[src/rtl/alu_cmd_master.sv]
`default_nettype none
// ============================================================================
// Module      : alu_cmd_master
// Description : Accepts one ALU command at a time, drives the ALU enable,
//               opcode and operand buses, waits ALU_LAT cycles, captures the
//               result and interrupt flag, clears the ALU interrupt when it
//               was raised, and presents the response on a valid/ready port.
//               Keeps a saturating count of interrupting responses.
// Revision    : 1.0 - initial release
// ============================================================================
module alu_cmd_master #(
  parameter int DATA_W  = 8,
  parameter int OP_W    = 3,
  parameter int ALU_LAT = 1
) (
  input  logic              alu_clk,
  input  logic              rst,
  // command port
  input  logic              cmd_valid,
  output logic              cmd_ready,
  input  logic              cmd_mode,
  input  logic [OP_W-1:0]   cmd_op,
  input  logic [DATA_W-1:0] cmd_a,
  input  logic [DATA_W-1:0] cmd_b,
  // ALU side
  output logic              alu_enable,
  output logic              alu_enable_a,
  output logic              alu_enable_b,
  output logic [OP_W-1:0]   alu_op_a,
  output logic [OP_W-1:0]   alu_op_b,
  output logic [DATA_W-1:0] alu_in_a,
  output logic [DATA_W-1:0] alu_in_b,
  output logic              alu_irq_clr,
  input  logic [DATA_W-1:0] alu_out,
  input  logic              alu_irq,
  // response port
  output logic              rsp_valid,
  input  logic              rsp_ready,
  output logic [DATA_W-1:0] rsp_data,
  output logic              rsp_irq,
  output logic [7:0]        irq_cnt
);

  typedef enum logic [2:0] {
    S_IDLE   = 3'd0,
    S_DRIVE  = 3'd1,
    S_WAIT   = 3'd2,
    S_IRQCLR = 3'd3,
    S_RESP   = 3'd4
  } state_t;

  // WAIT lasts ALU_LAT cycles; the counter runs down to zero on the last one.
  localparam logic [3:0] LAT_LAST = 4'(ALU_LAT - 1);

  state_t              state_q,        state_d;
  logic [3:0]          cnt_q,          cnt_d;
  logic                cmd_ready_q,    cmd_ready_d;
  logic                alu_enable_q,   alu_enable_d;
  logic                alu_enable_a_q, alu_enable_a_d;
  logic                alu_enable_b_q, alu_enable_b_d;
  logic [OP_W-1:0]     alu_op_a_q,     alu_op_a_d;
  logic [OP_W-1:0]     alu_op_b_q,     alu_op_b_d;
  logic [DATA_W-1:0]   alu_in_a_q,     alu_in_a_d;
  logic [DATA_W-1:0]   alu_in_b_q,     alu_in_b_d;
  logic                alu_irq_clr_q,  alu_irq_clr_d;
  logic                rsp_valid_q,    rsp_valid_d;
  logic [DATA_W-1:0]   rsp_data_q,     rsp_data_d;
  logic                rsp_irq_q,      rsp_irq_d;
  logic [7:0]          irq_cnt_q,      irq_cnt_d;

  // Next-state and registered-output computation; outputs are prepared one
  // cycle ahead so they are valid for the whole cycle of the state they belong to.
  always_comb begin
    state_d        = state_q;
    cnt_d          = cnt_q;
    cmd_ready_d    = cmd_ready_q;
    alu_enable_d   = 1'b0;
    alu_enable_a_d = 1'b0;
    alu_enable_b_d = 1'b0;
    alu_op_a_d     = alu_op_a_q;
    alu_op_b_d     = alu_op_b_q;
    alu_in_a_d     = alu_in_a_q;
    alu_in_b_d     = alu_in_b_q;
    alu_irq_clr_d  = 1'b0;
    rsp_valid_d    = rsp_valid_q;
    rsp_data_d     = rsp_data_q;
    rsp_irq_d      = rsp_irq_q;
    irq_cnt_d      = irq_cnt_q;

    case (state_q)
      S_IDLE: begin
        // cmd_ready rises on the first edge after reset release
        cmd_ready_d = 1'b1;
        if (cmd_valid && cmd_ready_q) begin
          state_d        = S_DRIVE;
          cmd_ready_d    = 1'b0;
          alu_enable_d   = 1'b1;
          alu_enable_a_d = ~cmd_mode;
          alu_enable_b_d = cmd_mode;
          alu_op_a_d     = cmd_mode ? '0 : cmd_op;
          alu_op_b_d     = cmd_mode ? cmd_op : '0;
          alu_in_a_d     = cmd_a;
          alu_in_b_d     = cmd_b;
        end
      end
      S_DRIVE: begin
        cnt_d   = LAT_LAST;
        state_d = S_WAIT;
      end
      S_WAIT: begin
        if (cnt_q == 4'd0) begin
          // alu_irq is only looked at here; earlier wiggles are ignored
          rsp_data_d = alu_out;
          rsp_irq_d  = alu_irq;
          if (alu_irq) begin
            state_d       = S_IRQCLR;
            alu_irq_clr_d = 1'b1;
          end else begin
            state_d     = S_RESP;
            rsp_valid_d = 1'b1;
          end
        end else begin
          cnt_d = cnt_q - 4'd1;
        end
      end
      S_IRQCLR: begin
        state_d     = S_RESP;
        rsp_valid_d = 1'b1;
      end
      S_RESP: begin
        if (rsp_ready) begin
          state_d     = S_IDLE;
          rsp_valid_d = 1'b0;
          cmd_ready_d = 1'b1;
          if (rsp_irq_q && (irq_cnt_q != 8'hFF)) begin
            irq_cnt_d = irq_cnt_q + 8'd1;
          end
        end
      end
      default: begin
        state_d = S_IDLE;
      end
    endcase
  end

  // State and output registers; reset discards any in-flight command.
  always_ff @(posedge alu_clk or posedge rst) begin
    if (rst) begin
      state_q        <= S_IDLE;
      cnt_q          <= 4'd0;
      cmd_ready_q    <= 1'b0;
      alu_enable_q   <= 1'b0;
      alu_enable_a_q <= 1'b0;
      alu_enable_b_q <= 1'b0;
      alu_op_a_q     <= '0;
      alu_op_b_q     <= '0;
      alu_in_a_q     <= '0;
      alu_in_b_q     <= '0;
      alu_irq_clr_q  <= 1'b0;
      rsp_valid_q    <= 1'b0;
      rsp_data_q     <= '0;
      rsp_irq_q      <= 1'b0;
      irq_cnt_q      <= 8'd0;
    end else begin
      state_q        <= state_d;
      cnt_q          <= cnt_d;
      cmd_ready_q    <= cmd_ready_d;
      alu_enable_q   <= alu_enable_d;
      alu_enable_a_q <= alu_enable_a_d;
      alu_enable_b_q <= alu_enable_b_d;
      alu_op_a_q     <= alu_op_a_d;
      alu_op_b_q     <= alu_op_b_d;
      alu_in_a_q     <= alu_in_a_d;
      alu_in_b_q     <= alu_in_b_d;
      alu_irq_clr_q  <= alu_irq_clr_d;
      rsp_valid_q    <= rsp_valid_d;
      rsp_data_q     <= rsp_data_d;
      rsp_irq_q      <= rsp_irq_d;
      irq_cnt_q      <= irq_cnt_d;
    end
  end

  assign cmd_ready    = cmd_ready_q;
  assign alu_enable   = alu_enable_q;
  assign alu_enable_a = alu_enable_a_q;
  assign alu_enable_b = alu_enable_b_q;
  assign alu_op_a     = alu_op_a_q;
  assign alu_op_b     = alu_op_b_q;
  assign alu_in_a     = alu_in_a_q;
  assign alu_in_b     = alu_in_b_q;
  assign alu_irq_clr  = alu_irq_clr_q;
  assign rsp_valid    = rsp_valid_q;
  assign rsp_data     = rsp_data_q;
  assign rsp_irq      = rsp_irq_q;
  assign irq_cnt      = irq_cnt_q;

endmodule
`default_nettype wire

[config.mk]
export PLATFORM = ihp-sg13g2
export DESIGN_NAME = alu_cmd_master
export DESIGN_NICKNAME = d
export VERILOG_FILES = /design/src/rtl/alu_cmd_master.sv
export SDC_FILE = /design/constraint.sdc
export NUM_CORES = 1
export LEC_CHECK = 0
export BUFFER_PORTS_ARGS = -buffer_cell sg13g2_buf_2
export CORE_UTILIZATION = 55
export CTS_CLUSTER_DIAMETER = 150
export DETAILED_ROUTE_END_ITERATION = 7
export HOLD_SLACK_MARGIN = 0.06
export PLACE_DENSITY = 0.95
export RECOVER_POWER = 50
export SLEW_MARGIN = 20
export SYNTH_ARGS = -nofsm -noshare
export SYNTH_HDL_FRONTEND = slang
export SYNTH_SLANG_ARGS = --single-unit
[constraint.sdc]
create_clock -name alu_clk -period 2.7 [get_ports alu_clk]
set_input_delay 0.27 -clock alu_clk [delete_from_list [all_inputs] [get_ports alu_clk]]
set_output_delay 0.27 -clock alu_clk [all_outputs]
set_load 0.02 [all_outputs]
# After elaboration in Yosys (flattened, before gate mapping)
# Cells that the tools add are included.
totals:
  regBits: 52
  input_bits: 33
  output_inout_bits: 45
  elab_cells: 67
classes:
  n_addsub: 2
  eq_ne: 10
  mux: 25
  bitwise_logic: 1
  reduce_logical: 14
ops:
  columns: ["op", "count"]
  rows:
  - ["3-bit 2-to-1 mux", 6]
  - ["3-bit one-hot mux with 5 select lines", 1]
  - ["1-bit 2-to-1 mux", 14]
  - ["2-bit != test (second input constant)", 5]
  - ["8-bit by 1-bit adder with 8-bit output (second input constant)", 1]
  - ["8-bit != test (second input constant)", 1]
  - ["4-bit one-hot mux with 2 select lines", 1]
  - ["2-bit AND reduction", 4]
  - ["3-bit by 2-bit == test with 1-bit output (second input constant)", 2]
  - ["3-bit AND reduction", 2]
  - ["4-bit zero test", 1]
  - ["4-bit 2-to-1 mux", 1]
  - ["4-bit AND reduction", 1]
  - ["2-bit nonzero test", 2]
  - ["4-bit by 1-bit subtractor with 4-bit output (second input constant)", 1]
  - ["3-bit by 1-bit == test with 1-bit output (second input constant)", 1]
  - ["3-bit == test (second input constant)", 1]
  - ["3-bit zero test", 1]
  - ["1-bit one-hot mux with 3 select lines", 1]
  - ["3-bit nonzero test", 1]
  - ["1-bit logical AND", 2]
  - ["1-bit one-hot mux with 2 select lines", 1]
  - ["1-bit inverter", 1]

# Logic depth before layout (Yosys ltp)
# Gate-level depths: netlist of the first run.
logic_depth:
  ltp_word: 3
  ltp_mapped: 7
  mapped_depth_nobuf: 5

# Worst setup path before layout of the first run
# Ideal clock, no wire load.
synth_timing:
  path_type: "input-to-reg"
  startpoint: "in rsp_ready"
  endpoint: "reg irq_cnt_q[2] (netlist: irq_cnt[2])"
  setup_ps: 122
  arrival_ps: 829
  required_time_ps: 2578
  slack_ps: 1749
  stages: 4
  n_path_buf: 0
  path_cell_list: "nand3_1 -> nor2_2 -> and3_1 -> mux2_1"
synth_via:
  elab_chain_len: 1
synth_lines:
  columns: ["element", "line", "text"]
  rows:
  - ["start: declaration", "38", "input logic rsp_ready,"]
  - ["3-bit AND reduction (no source line)", null, null]
  - ["end signal: assignment", "179", "irq_cnt_q <= irq_cnt_d;"]
  - ["end: declaration", "69", "logic [7:0] irq_cnt_q, irq_cnt_d;"]
# Every way passes these cells.
# A chain may end at the register's enable or synchronous reset.

# Worst setup path after layout of the first run
layout_timing:
  startpoint: "reg state_q[1]"
  endpoint: "reg alu_in_b_q[2] (netlist: alu_in_b[2])"
layout_via:
  elab_chain_len: 2
layout_lines:
  columns: ["element", "line", "text"]
  rows:
  - ["start: declaration", "55", "state_t state_q, state_d;"]
  - ["start signal: assignment", "165", "state_q <= state_d;"]
  - ["3-bit zero test", "90", "case (state_q)"]
  - ["2-bit AND reduction (no source line)", null, null]
  - ["end signal: assignment", "174", "alu_in_b_q <= alu_in_b_d;"]
  - ["end: declaration", "64", "logic [DATA_W-1:0] alu_in_b_q, alu_in_b_d;"]
# Every way passes these cells.

==> key figures, run 1 <==
Synthesis
  • Syn_area_per_cell: 23.0 um2
  • Prevailing post-synth register cell: dfrbpq_1
  • Cells after Synth: 173
  • Warnings from Yosys: 1
  • Synth area leaders: dfrbpq_1 (64%), mux2_1 (14%), o21ai_1 (3.2%), nand3_1 (1.8%), buf_8 (1.8%)
  • Sequential area share after synthesis: 64.0%
  • Synthesized Nets: 206
  • Yosys cell types: 26
  • Area share of the largest cell type after synthesis: 64.0%
  • Synth Cell Area: 3980 um2
  • #FFs+latches synth: 52
  • Synth area leader: dfrbpq_1

STA
  • Fin Setup TNS: 0 ns
  • Unrepaired setup endpoints after global routing: false
  • Slew headroom: 77.5%
  • Slew @ Worst Pin: 0.565 ns
  • Fmax: 589 MHz
  • Clock skew: 0.00815 ns
  • Setup ws final: 1.00 ns
  • Period minus WS final: 1.70 ns
  • Pins over their fanout limit: 0
  • Final number of setup-violating endpoints: 0
  • Final hold vios: 0
  • Final Cycle Share: 62.9%
  • Hold Slack: 0.213 ns
  • Slew Limit Fails: 0

Placement
  • DP HPWL: 6200 um
  • IO buf count: 77
  • Worst slack at placement: 1.01 ns
  • Routability cong.: 0.503
  • Placed insts: 258

Hold path
  • Hold Crit Class: primary input to flop
  • Hold Crit Depth: 2
  • Hold EP: alu_enable_a
  • Hold Crit Start: cmd_mode

Clocking
  • Max clock buf depth: 2
  • CTS tree: done
  • CTS Buf Count: 9
  • Skew-Pair Late Insertion Delay: 0.23 ns
  • Post-CTS Setup Bufs: 0
  • CTS root buffer: buf_4
  • Clock transition at path regs: 0.05 ns
  • H-tree levels: 3
  • Hold Buf Count CTS: 0
  • Post_cts resized: 0
  • Clk sink count: 52

Critical path
  • Worst path arrival time: 1.81 ns
  • Worst Path Required: 2.81 ns
  • Reg-to-Reg Start: state_q[1]
  • R2R Setup Slk: 1.00 ns
  • CP endpoint kind: flop
  • Crit Path Class: flop to flop
  • CP startpoint kind: flop
  • Worst-path maximum fanout: 8
  • FF-to-FF End: alu_in_b[2]
  • Worst R2R Path Depth: 6

Job
  • Max_cap viols: 0

Drt
  • Drt via density: 5.89
  • Via Count: 1,595
  • DR iter-0 viols: 65
  • Routed wire length: 7470 um
  • Avg WL per Cell: 27.5 um
  • Remaining DRCs: 0
  • DR pass1 iterations: 4
  • Post-detailed-route count of antenna-violating nets: 0

GRT
  • Number of global-route vias before repair: 1,649
  • Most used routing layer: Metal2
  • Metal4 track demand over resource: 0.632%
  • First-pass GRT wire length: 11,300 um
  • GR Metal3 Demand/Resource: 9.99%
  • Tot GR Track Use: 7.27%
  • Largest net degree at the start of global routing: 9
  • Grt Metal2 use: 19.7%
  • GRT overflow: 0
  • Initial antenna violation count: 0

Status
  • Outcome: complete, no violations

Finish
  • Layout fillers: 336
  • Layout area overhead: 19.6%
  • Final Non-Filler Cells: 271
  • Layout cell share with drive strength beyond 1: 19.9%
  • Storage cell area: 2550 um2
  • # nets final: 302
  • N_diodes: 0
  • Multi-input gate area: 1270 um2
  • Util after Layout: 67.7%

Die
  • Die area: 14,400 um2
  • # IOs: 78
  • Row cnt: 22
  • Tap cells: 0
  • Die Ht: 120 um
  • Initial core utilization: 56.6%
  • Core ar.: 7030 um2
  • Die W: 120 um

Power and ir drop
  • Peak VDD IR: 3.31 mV
  • Power per cell area: 540 nW/um2
  • LEAKAGE: 170 nW
-- stage by stage --
step	total power, W	instance area (um2)
after floorplan	0.00208	3980
after global placement	0.00233	4680
after detailed placement	0.00237	4680
after CTS	0.00265	4830
after global routing	0.00269	4760
final	0.00257	4760
-- routing by layer --
layer / vias up / wire (um)
Metal1: 839 / -
Metal2: 724 / 4420
Metal3: 32 / 2810
Metal4: 0 / 238
Metal5: - / 0
-- worst max-delay path: stages, from the launching register on --
cell,delay (ns)
dfrbpq_1,0.24
nor2_2,0.09
nand4_1,0.49
inv_8,0.08
buf_1,0.20
buf_1,0.26
mux2_1,0.22
-- report_power, final --
part           switching [W]  internal, W  total, W
registers           0.000117      0.00145   0.00157
clock network       0.000152     0.000127  0.000280
logic               0.000410     0.000314  0.000724
-- layout by cell type (no fill, tap or decap), drive strengths merged --
cell type and count:
nor2 9, a21oi 7, nand3 8, nand3b 1, nor2b 4, nand4 4, nand2b 4, and2 3
or2 1, nor3 4, inv 16, or4 2, nor4 1, dfrbpq 52, mux2 30, buf 98
a21o 1, and3 4, nand2 8, o21ai 14
-- sequential cells by signal, indices dropped and copies added (netlist names), 3 cells and up --
register and flops:
cnt_q 4, alu_in_b 8, alu_op_a 3, alu_op_b 3
rsp_data 8, alu_in_a 8, irq_cnt 8, state_q 3
-- kinds of logic after synthesis --
kind of cell           count (synthesis)  share of synthesized area (%)
DFF                                   52                           64.0
and+or+nand+nor                       53                           13.1
AOI/OAI and AO/OA                     22                           5.11
muxes                                 30                           13.7
buffers and inverters                 16                           4.10
-- worst max path at each step --
stage | end | slack [ns] | cells after the start | from
after floorplan | alu_enable | 1.31 | 1 | rst
after global placement | alu_in_b[1] | 1.10 | 6 | cmd_valid
after detailed placement | alu_in_b[2] | 1.01 | 6 | cmd_valid
after CTS | alu_in_b[2] | 1.01 | 6 | state_q[1]
after global routing | alu_in_b[2] | 0.83 | 6 | state_q[1]
final | alu_in_b[2] | 1.00 | 6 | state_q[1]
-- Yosys cell counts, drive strengths merged (2+ instances only) --
master and n:
and3 4, nor2b 4, o21ai 14, nor2 9, nand2 8, nor3 4, buf 4, a21oi 7
mux2 30, nand3 8, or4 2, inv 12, nand4 4, nand2b 4, dfrbpq 52, and2 3
-- area by class of cell --
cell class | instances | area share [%]
multi-input combinational | 105 | 26.6
timing repair buffer | 89 | 15.0
clock buffer | 9 | 2.74
clock inverter | 4 | 0.457
sequential | 52 | 53.5
inverter | 12 | 1.64
Power figures use the tool's default switching activity.
==> inputs of run 2 (changes only) <==
--- a/config.mk
+++ b/config.mk
@@ -6,11 +6,11 @@
 export NUM_CORES = 1
 export LEC_CHECK = 0
 export BUFFER_PORTS_ARGS = -buffer_cell sg13g2_buf_2
-export CORE_UTILIZATION = 55
+export CORE_UTILIZATION = 51
 export CTS_CLUSTER_DIAMETER = 150
 export DETAILED_ROUTE_END_ITERATION = 7
 export HOLD_SLACK_MARGIN = 0.06
-export PLACE_DENSITY = 0.95
+export PLACE_DENSITY = 0.94
 export RECOVER_POWER = 50
 export SLEW_MARGIN = 20
 export SYNTH_ARGS = -nofsm -noshare
==> constraint.sdc (replaced) <==
create_clock -name alu_clk -period 1.65 [get_ports alu_clk]
set_input_delay 0.165 -clock alu_clk [delete_from_list [all_inputs] [get_ports alu_clk]]
set_output_delay 0.165 -clock alu_clk [all_outputs]
set_load 0.02 [all_outputs]
==> key figures, run 2 (synthesis results as in run 1) <==
Clocking
  • Hold Buf Count CTS: 0
  • Post_cts resized: 0
  • Post-CTS Setup Bufs: 0
  • Max clock buf depth: 2
  • CTS tree: done
  • CTS root buffer: buf_4
  • Clock transition at path regs: 0.05 ns
  • H-tree levels: 3
  • Skew-Pair Late Insertion Delay: 0.23 ns
  • Clk sink count: 52
  • CTS Buf Count: 9

Hold path
  • Hold Crit Depth: 3
  • Hold Crit Start: cmd_op[1]
  • Hold Crit Class: primary input to flop
  • Hold EP: alu_op_b[1]

GRT
  • Number of global-route vias before repair: 1,616
  • Tot GR Track Use: 6.45%
  • Initial antenna violation count: 0
  • Largest net degree at the start of global routing: 9
  • GRT overflow: 0
  • First-pass GRT wire length: 10,800 um

STA
  • Unrepaired setup endpoints after global routing: false
  • Fmax: 832 MHz
  • Slew headroom: 87.9%
  • Final Cycle Share: 72.9%
  • Final hold vios: 0
  • Fin Setup TNS: 0 ns
  • Slew Limit Fails: 0
  • Pins over their fanout limit: 0
  • Final number of setup-violating endpoints: 0
  • Clock skew: 0.00408 ns
  • Slew @ Worst Pin: 0.304 ns
  • Period minus WS final: 1.20 ns
  • Setup ws final: 0.448 ns

Drt
  • Drt via density: 5.51
  • Routed wire length: 6990 um
  • DR iter-0 viols: 72
  • Via Count: 1,504
  • DR pass1 iterations: 4
  • Avg WL per Cell: 25.6 um
  • Post-detailed-route count of antenna-violating nets: 0
  • Remaining DRCs: 0

Critical path
  • Worst Path Required: 1.76 ns
  • Worst path arrival time: 1.32 ns
  • Crit Path Class: flop to flop
  • Worst R2R Path Depth: 5
  • Reg-to-Reg Start: state_q[1]
  • Worst-path maximum fanout: 8
  • FF-to-FF End: alu_in_a[1]
  • CP endpoint kind: flop
  • CP peak stage delay: 0.29 ns
  • CP startpoint kind: flop
  • CP max-delay cell: nand4_1
  • R2R Setup Slk: 0.45 ns
  • Ordered cell list for the critical path: nor2_2, nand4_1, inv_8, buf_1, mux2_1

Die
  • Die area: 15,200 um2
  • # IOs: 78
  • Die Ht: 123 um
  • Tap cells: 0
  • Die W: 123 um
  • Core ar.: 7300 um2
  • Row cnt: 22
  • Initial core utilization: 54.5%

Power and ir drop
  • LEAKAGE: 186 nW
  • Power Total: 0.00419 W
  • Power per cell area: 875 nW/um2
  • Peak VDD IR: 10.8 mV

Status
  • Outcome: complete, no violations

Finish
  • Layout cell share with drive strength beyond 1: 22.3%
  • Commonest cells after routing, fill and taps aside: dfrbpq_1 (52), buf_1 (47), buf_2 (44), mux2_1 (30), inv_1 (15)
  • N_diodes: 0
  • Util after Layout: 65.5%
  • # nets final: 304
  • Final Cell Area: 4790 um2
  • Commonest non-fill, non-tap cell in the layout: dfrbpq_1
  • Layout area overhead: 20.3%

Placement
  • IO buf count: 77
  • Routability cong.: 0.534
  • DP HPWL: 5780 um
  • Worst slack at placement: 0.437 ns
  • Placed Area: 4700 um2

Job
  • Max_cap viols: 0
## run 2: changes by cell type in the layout (fill, tap and decap cells not counted)
cell / change
buf_1: -5
buf_2: +7
## run 2: critical path: cells and delay by family (launching register included)
family / cells / cell delay, ns
simple gates: 2 / 0.37
buf+inv: 2 / 0.28
flops: 1 / 0.23
mux: 1 / 0.21
## run 2: cell type report
| type | instances | area [um2] |
|---|---|---|
| flip-flops and latches | 52 | 2550 |
| fillers | 354 | 2520 |
| multi-input cells | 105 | 1270 |
| repair buffers | 91 | 740 |
| clock buffers | 9 | 131 |
| inverters | 12 | 78.0 |
| clock inverters | 4 | 21.8 |
## run 2: worst max-delay path by stage
| stage | from | to | slack, ns | cells past startpoint |
|---|---|---|---|---|
| global placement | state_q[1] | alu_in_b[3] | 0.47 | 5 |
| global route | state_q[1] | alu_in_b[1] | 0.36 | 5 |
| detailed placement | state_q[1] | alu_in_a[1] | 0.44 | 5 |
| finish | state_q[1] | alu_in_a[1] | 0.45 | 5 |
| CTS | state_q[1] | alu_in_a[1] | 0.44 | 5 |
| floorplan | rst | alu_enable | 0.37 | 1 |
## run 2: per-layer routing
metal	global-route usage (%)	routed length [um]
Metal4	0	51
Metal2	16.8	3880
Metal3	9.89	3050
Metal5	0	0
## run 2: power breakdown
part | total [W] | switching (W) | internal (W)
combinational | 0.00118 | 0.000654 | 0.000527
clock | 0.000458 | 0.000250 | 0.000208
sequential | 0.00255 | 0.000180 | 0.00237
total | 0.00419 | 0.00108 | 0.00311
## run 2: metrics by stage
| stage | hold slack, ns | std cells |
|---|---|---|
| 2_1_floorplan | 0.221 | 173 |
| 3_3_place_gp | 0.272 | 260 |
| 3_5_place_dp | 0.280 | 260 |
| 4_1_cts | 0.0974 | 273 |
| 5_1_grt | 0.0978 | 273 |
| 6_report | 0.110 | 273 |
==> inputs of run 3 (changes only) <==
--- a/config.mk
+++ b/config.mk
@@ -5,12 +5,13 @@
 export SDC_FILE = /design/constraint.sdc
 export NUM_CORES = 1
 export LEC_CHECK = 0
+export ABC_AREA = 1
 export BUFFER_PORTS_ARGS = -buffer_cell sg13g2_buf_2
-export CORE_UTILIZATION = 51
+export CORE_UTILIZATION = 46
 export CTS_CLUSTER_DIAMETER = 150
 export DETAILED_ROUTE_END_ITERATION = 7
 export HOLD_SLACK_MARGIN = 0.06
-export PLACE_DENSITY = 0.94
+export PLACE_DENSITY = 0.89
 export RECOVER_POWER = 50
 export SLEW_MARGIN = 20
 export SYNTH_ARGS = -nofsm -noshare
==> constraint.sdc (replaced) <==
create_clock -name alu_clk -period 1.1 [get_ports alu_clk]
set_input_delay 0.11 -clock alu_clk [delete_from_list [all_inputs] [get_ports alu_clk]]
set_output_delay 0.11 -clock alu_clk [all_outputs]
set_load 0.02 [all_outputs]
==> key figures, run 3 <==
Status
  • Outcome: complete, no violations

Die
  • Row cnt: 24
  • Die area: 16,500 um2
  • Tap cells: 0
  • Core ar.: 8450 um2
  • # IOs: 78
  • Die W: 128 um
  • Die Ht: 128 um
  • Initial core utilization: 47.5%

Power and ir drop
  • Power per cell area: 1220 nW/um2
  • Peak VDD IR: 7.33 mV
  • LEAKAGE: 236 nW

GRT
  • First-pass GRT wire length: 11,500 um
  • Tot GR Track Use: 6.43%
  • GRT overflow: 0
  • Initial antenna violation count: 0
  • Number of global-route vias before repair: 1,797
  • Largest net degree at the start of global routing: 9

Finish
  • Commonest non-fill, non-tap cell in the layout: buf_2
  • Util after Layout: 62.7%
  • # nets final: 355
  • Commonest cells after routing, fill and taps aside: buf_2 (57), dfrbpq_1 (52), buf_1 (37), inv_1 (32), nand2_1 (27)
  • Layout fillers: 416
  • Layout cell share with drive strength beyond 1: 25.9%
  • N_diodes: 0
  • Layout area overhead: 31.9%

STA
  • Slew Limit Fails: 0
  • Final Cycle Share: 93.0%
  • Fin Setup TNS: 0 ns
  • Final hold vios: 0
  • Clock skew: 0.00266 ns
  • Pins over their fanout limit: 0
  • Slew headroom: 91.1%
  • Unrepaired setup endpoints after global routing: false
  • Slew @ Worst Pin: 0.224 ns
  • Fmax: 977 MHz
  • Final number of setup-violating endpoints: 0
  • Period minus WS final: 1.02 ns

Synthesis
  • Sequential area share after synthesis: 63.5%
  • Cells after Synth: 197
  • Prevailing post-synth register cell: dfrbpq_1
  • Synth area leader: dfrbpq_1
  • Warnings from Yosys: 1
  • Synth Cell Area: 4010 um2
  • Syn_area_per_cell: 20.4 um2
  • Synthesized Nets: 230
  • Synth area leaders: dfrbpq_1 (63%), mux2_1 (11%), nand2_1 (4.9%), inv_1 (3.9%), o21ai_1 (3.4%)
  • #FFs+latches synth: 52
  • Post-synth top cells: dfrbpq_1 (52), inv_1 (29), nand2_1 (27)
  • Area share of the largest cell type after synthesis: 63.5%
  • Yosys cell types: 22
  • Most frequent cell after synthesis: dfrbpq_1

Critical path
  • Worst Path Required: 1.21 ns
  • Worst path arrival time: 1.14 ns
  • R2R Setup Slk: 0.08 ns
  • CP top delay family: simple AND/OR/NAND/NOR gates
  • WP buf/inv: 0
  • Worst-path maximum fanout: 5
  • Cell mode on critical path: nand3_1
  • Ordered cell list for the critical path: nand3_1, nor3_2, nand3_1, nor3_1, nor2b_1
  • CP startpoint kind: flop
  • CP peak stage delay: 0.23 ns
  • Crit Path Class: flop to flop
  • CP max-delay cell: dfrbpq_1
  • CP endpoint kind: flop

Clocking
  • CTS Buf Count: 9
  • Clock transition at path regs: 0.05 ns
  • Max clock buf depth: 2
  • CTS root buffer: buf_4
  • CTS tree: done
  • H-tree levels: 3
  • Skew-Pair Late Insertion Delay: 0.22 ns
  • Clk sink count: 52

Placement
  • DP HPWL: 6030 um
  • Routability cong.: 0.523
  • IO buf count: 77

Drt
  • Via Count: 1,658
  • DR iter-0 viols: 68
  • Avg WL per Cell: 23.9 um
  • Drt via density: 5.12
  • Post-detailed-route count of antenna-violating nets: 0
  • Remaining DRCs: 0
  • DR pass1 iterations: 4
  • Routed wire length: 7750 um

Hold path
  • Hold Crit Class: primary input to flop

Job
  • Max_cap viols: 0
run 3: layout make-up:
class | instances | area, um2 | area share (%)
Sequential cell | 52 | 2550 | 48.1
Multi-Input combinational cell | 112 | 1240 | 23.5
Timing Repair Buffer | 117 | 1180 | 22.4
Inverter | 30 | 167 | 3.15
Clock buffer | 9 | 131 | 2.47
Clock inverter | 4 | 21.8 | 0.411
run 3: timing repair:
item	CTS	global route
setup buffers	0	4
gates resized for setup	0	2
endpoints found under the setup margin	0	31
endpoints found under the hold margin	16	6
hold buffers	14	6
run 3: report_power, final:
group	internal, W	switching, W	total (W)
combinational	0.000913	0.00104	0.00195
sequential	0.00354	0.000248	0.00379
clock	0.000312	0.000381	0.000693
total	0.00477	0.00167	0.00643
run 3: stage by stage:
step	worst slack [ns]	power (W)	instances	instance area (um2)	hold slack (ns)
3_5_place_dp	0.0117	0.00580	287	4840	0.261
2_1_floorplan	0.147	0.00498	197	4020	0.176
5_1_grt	0.00495	0.00674	324	5290	0.0604
4_1_cts	0.00879	0.00653	314	5220	0.0609
3_3_place_gp	0.0662	0.00572	287	4840	0.257
6_report	0.0770	0.00643	324	5290	0.0788
run 3: final timing paths:
| kind | from | end | depth (start not counted) |
|---|---|---|---|
| setup / recovery | irq_cnt[1] | irq_cnt[6] | 5 |
| hold / removal | cmd_op[2] | alu_op_a[2] | 3 |
| setup reg to reg | irq_cnt[1] | irq_cnt[6] | 5 |
| hold reg to reg | cnt_q[3] | cnt_q[3] | 2 |
| max in group asynchronous | rst | alu_in_a[4] | 4 |
| min in group asynchronous | rst | alu_in_b[6] | 2 |
run 3: routing by layer:
layer	track usage, %	up-vias	routed length, um
Metal2	16.4	714	4290
Metal5	0	-	0
Metal1	-	930	-
Metal4	0.0866	0	120
Metal3	10.0	14	3340
run 3: cells by family after synthesis:
| group | share of synthesized area, % |
|---|---|
| compound gates | 5.38 |
| xor+xnor | 1.45 |
| buf+inv | 5.65 |
| flops | 63.5 |
| mux | 10.9 |
| simple gates | 13.2 |
run 3: tightest hold or removal path, stage by stage:
cell and delay (ns):
buf_2 0.06, nand2_1 0.04, o21ai_1 0.05
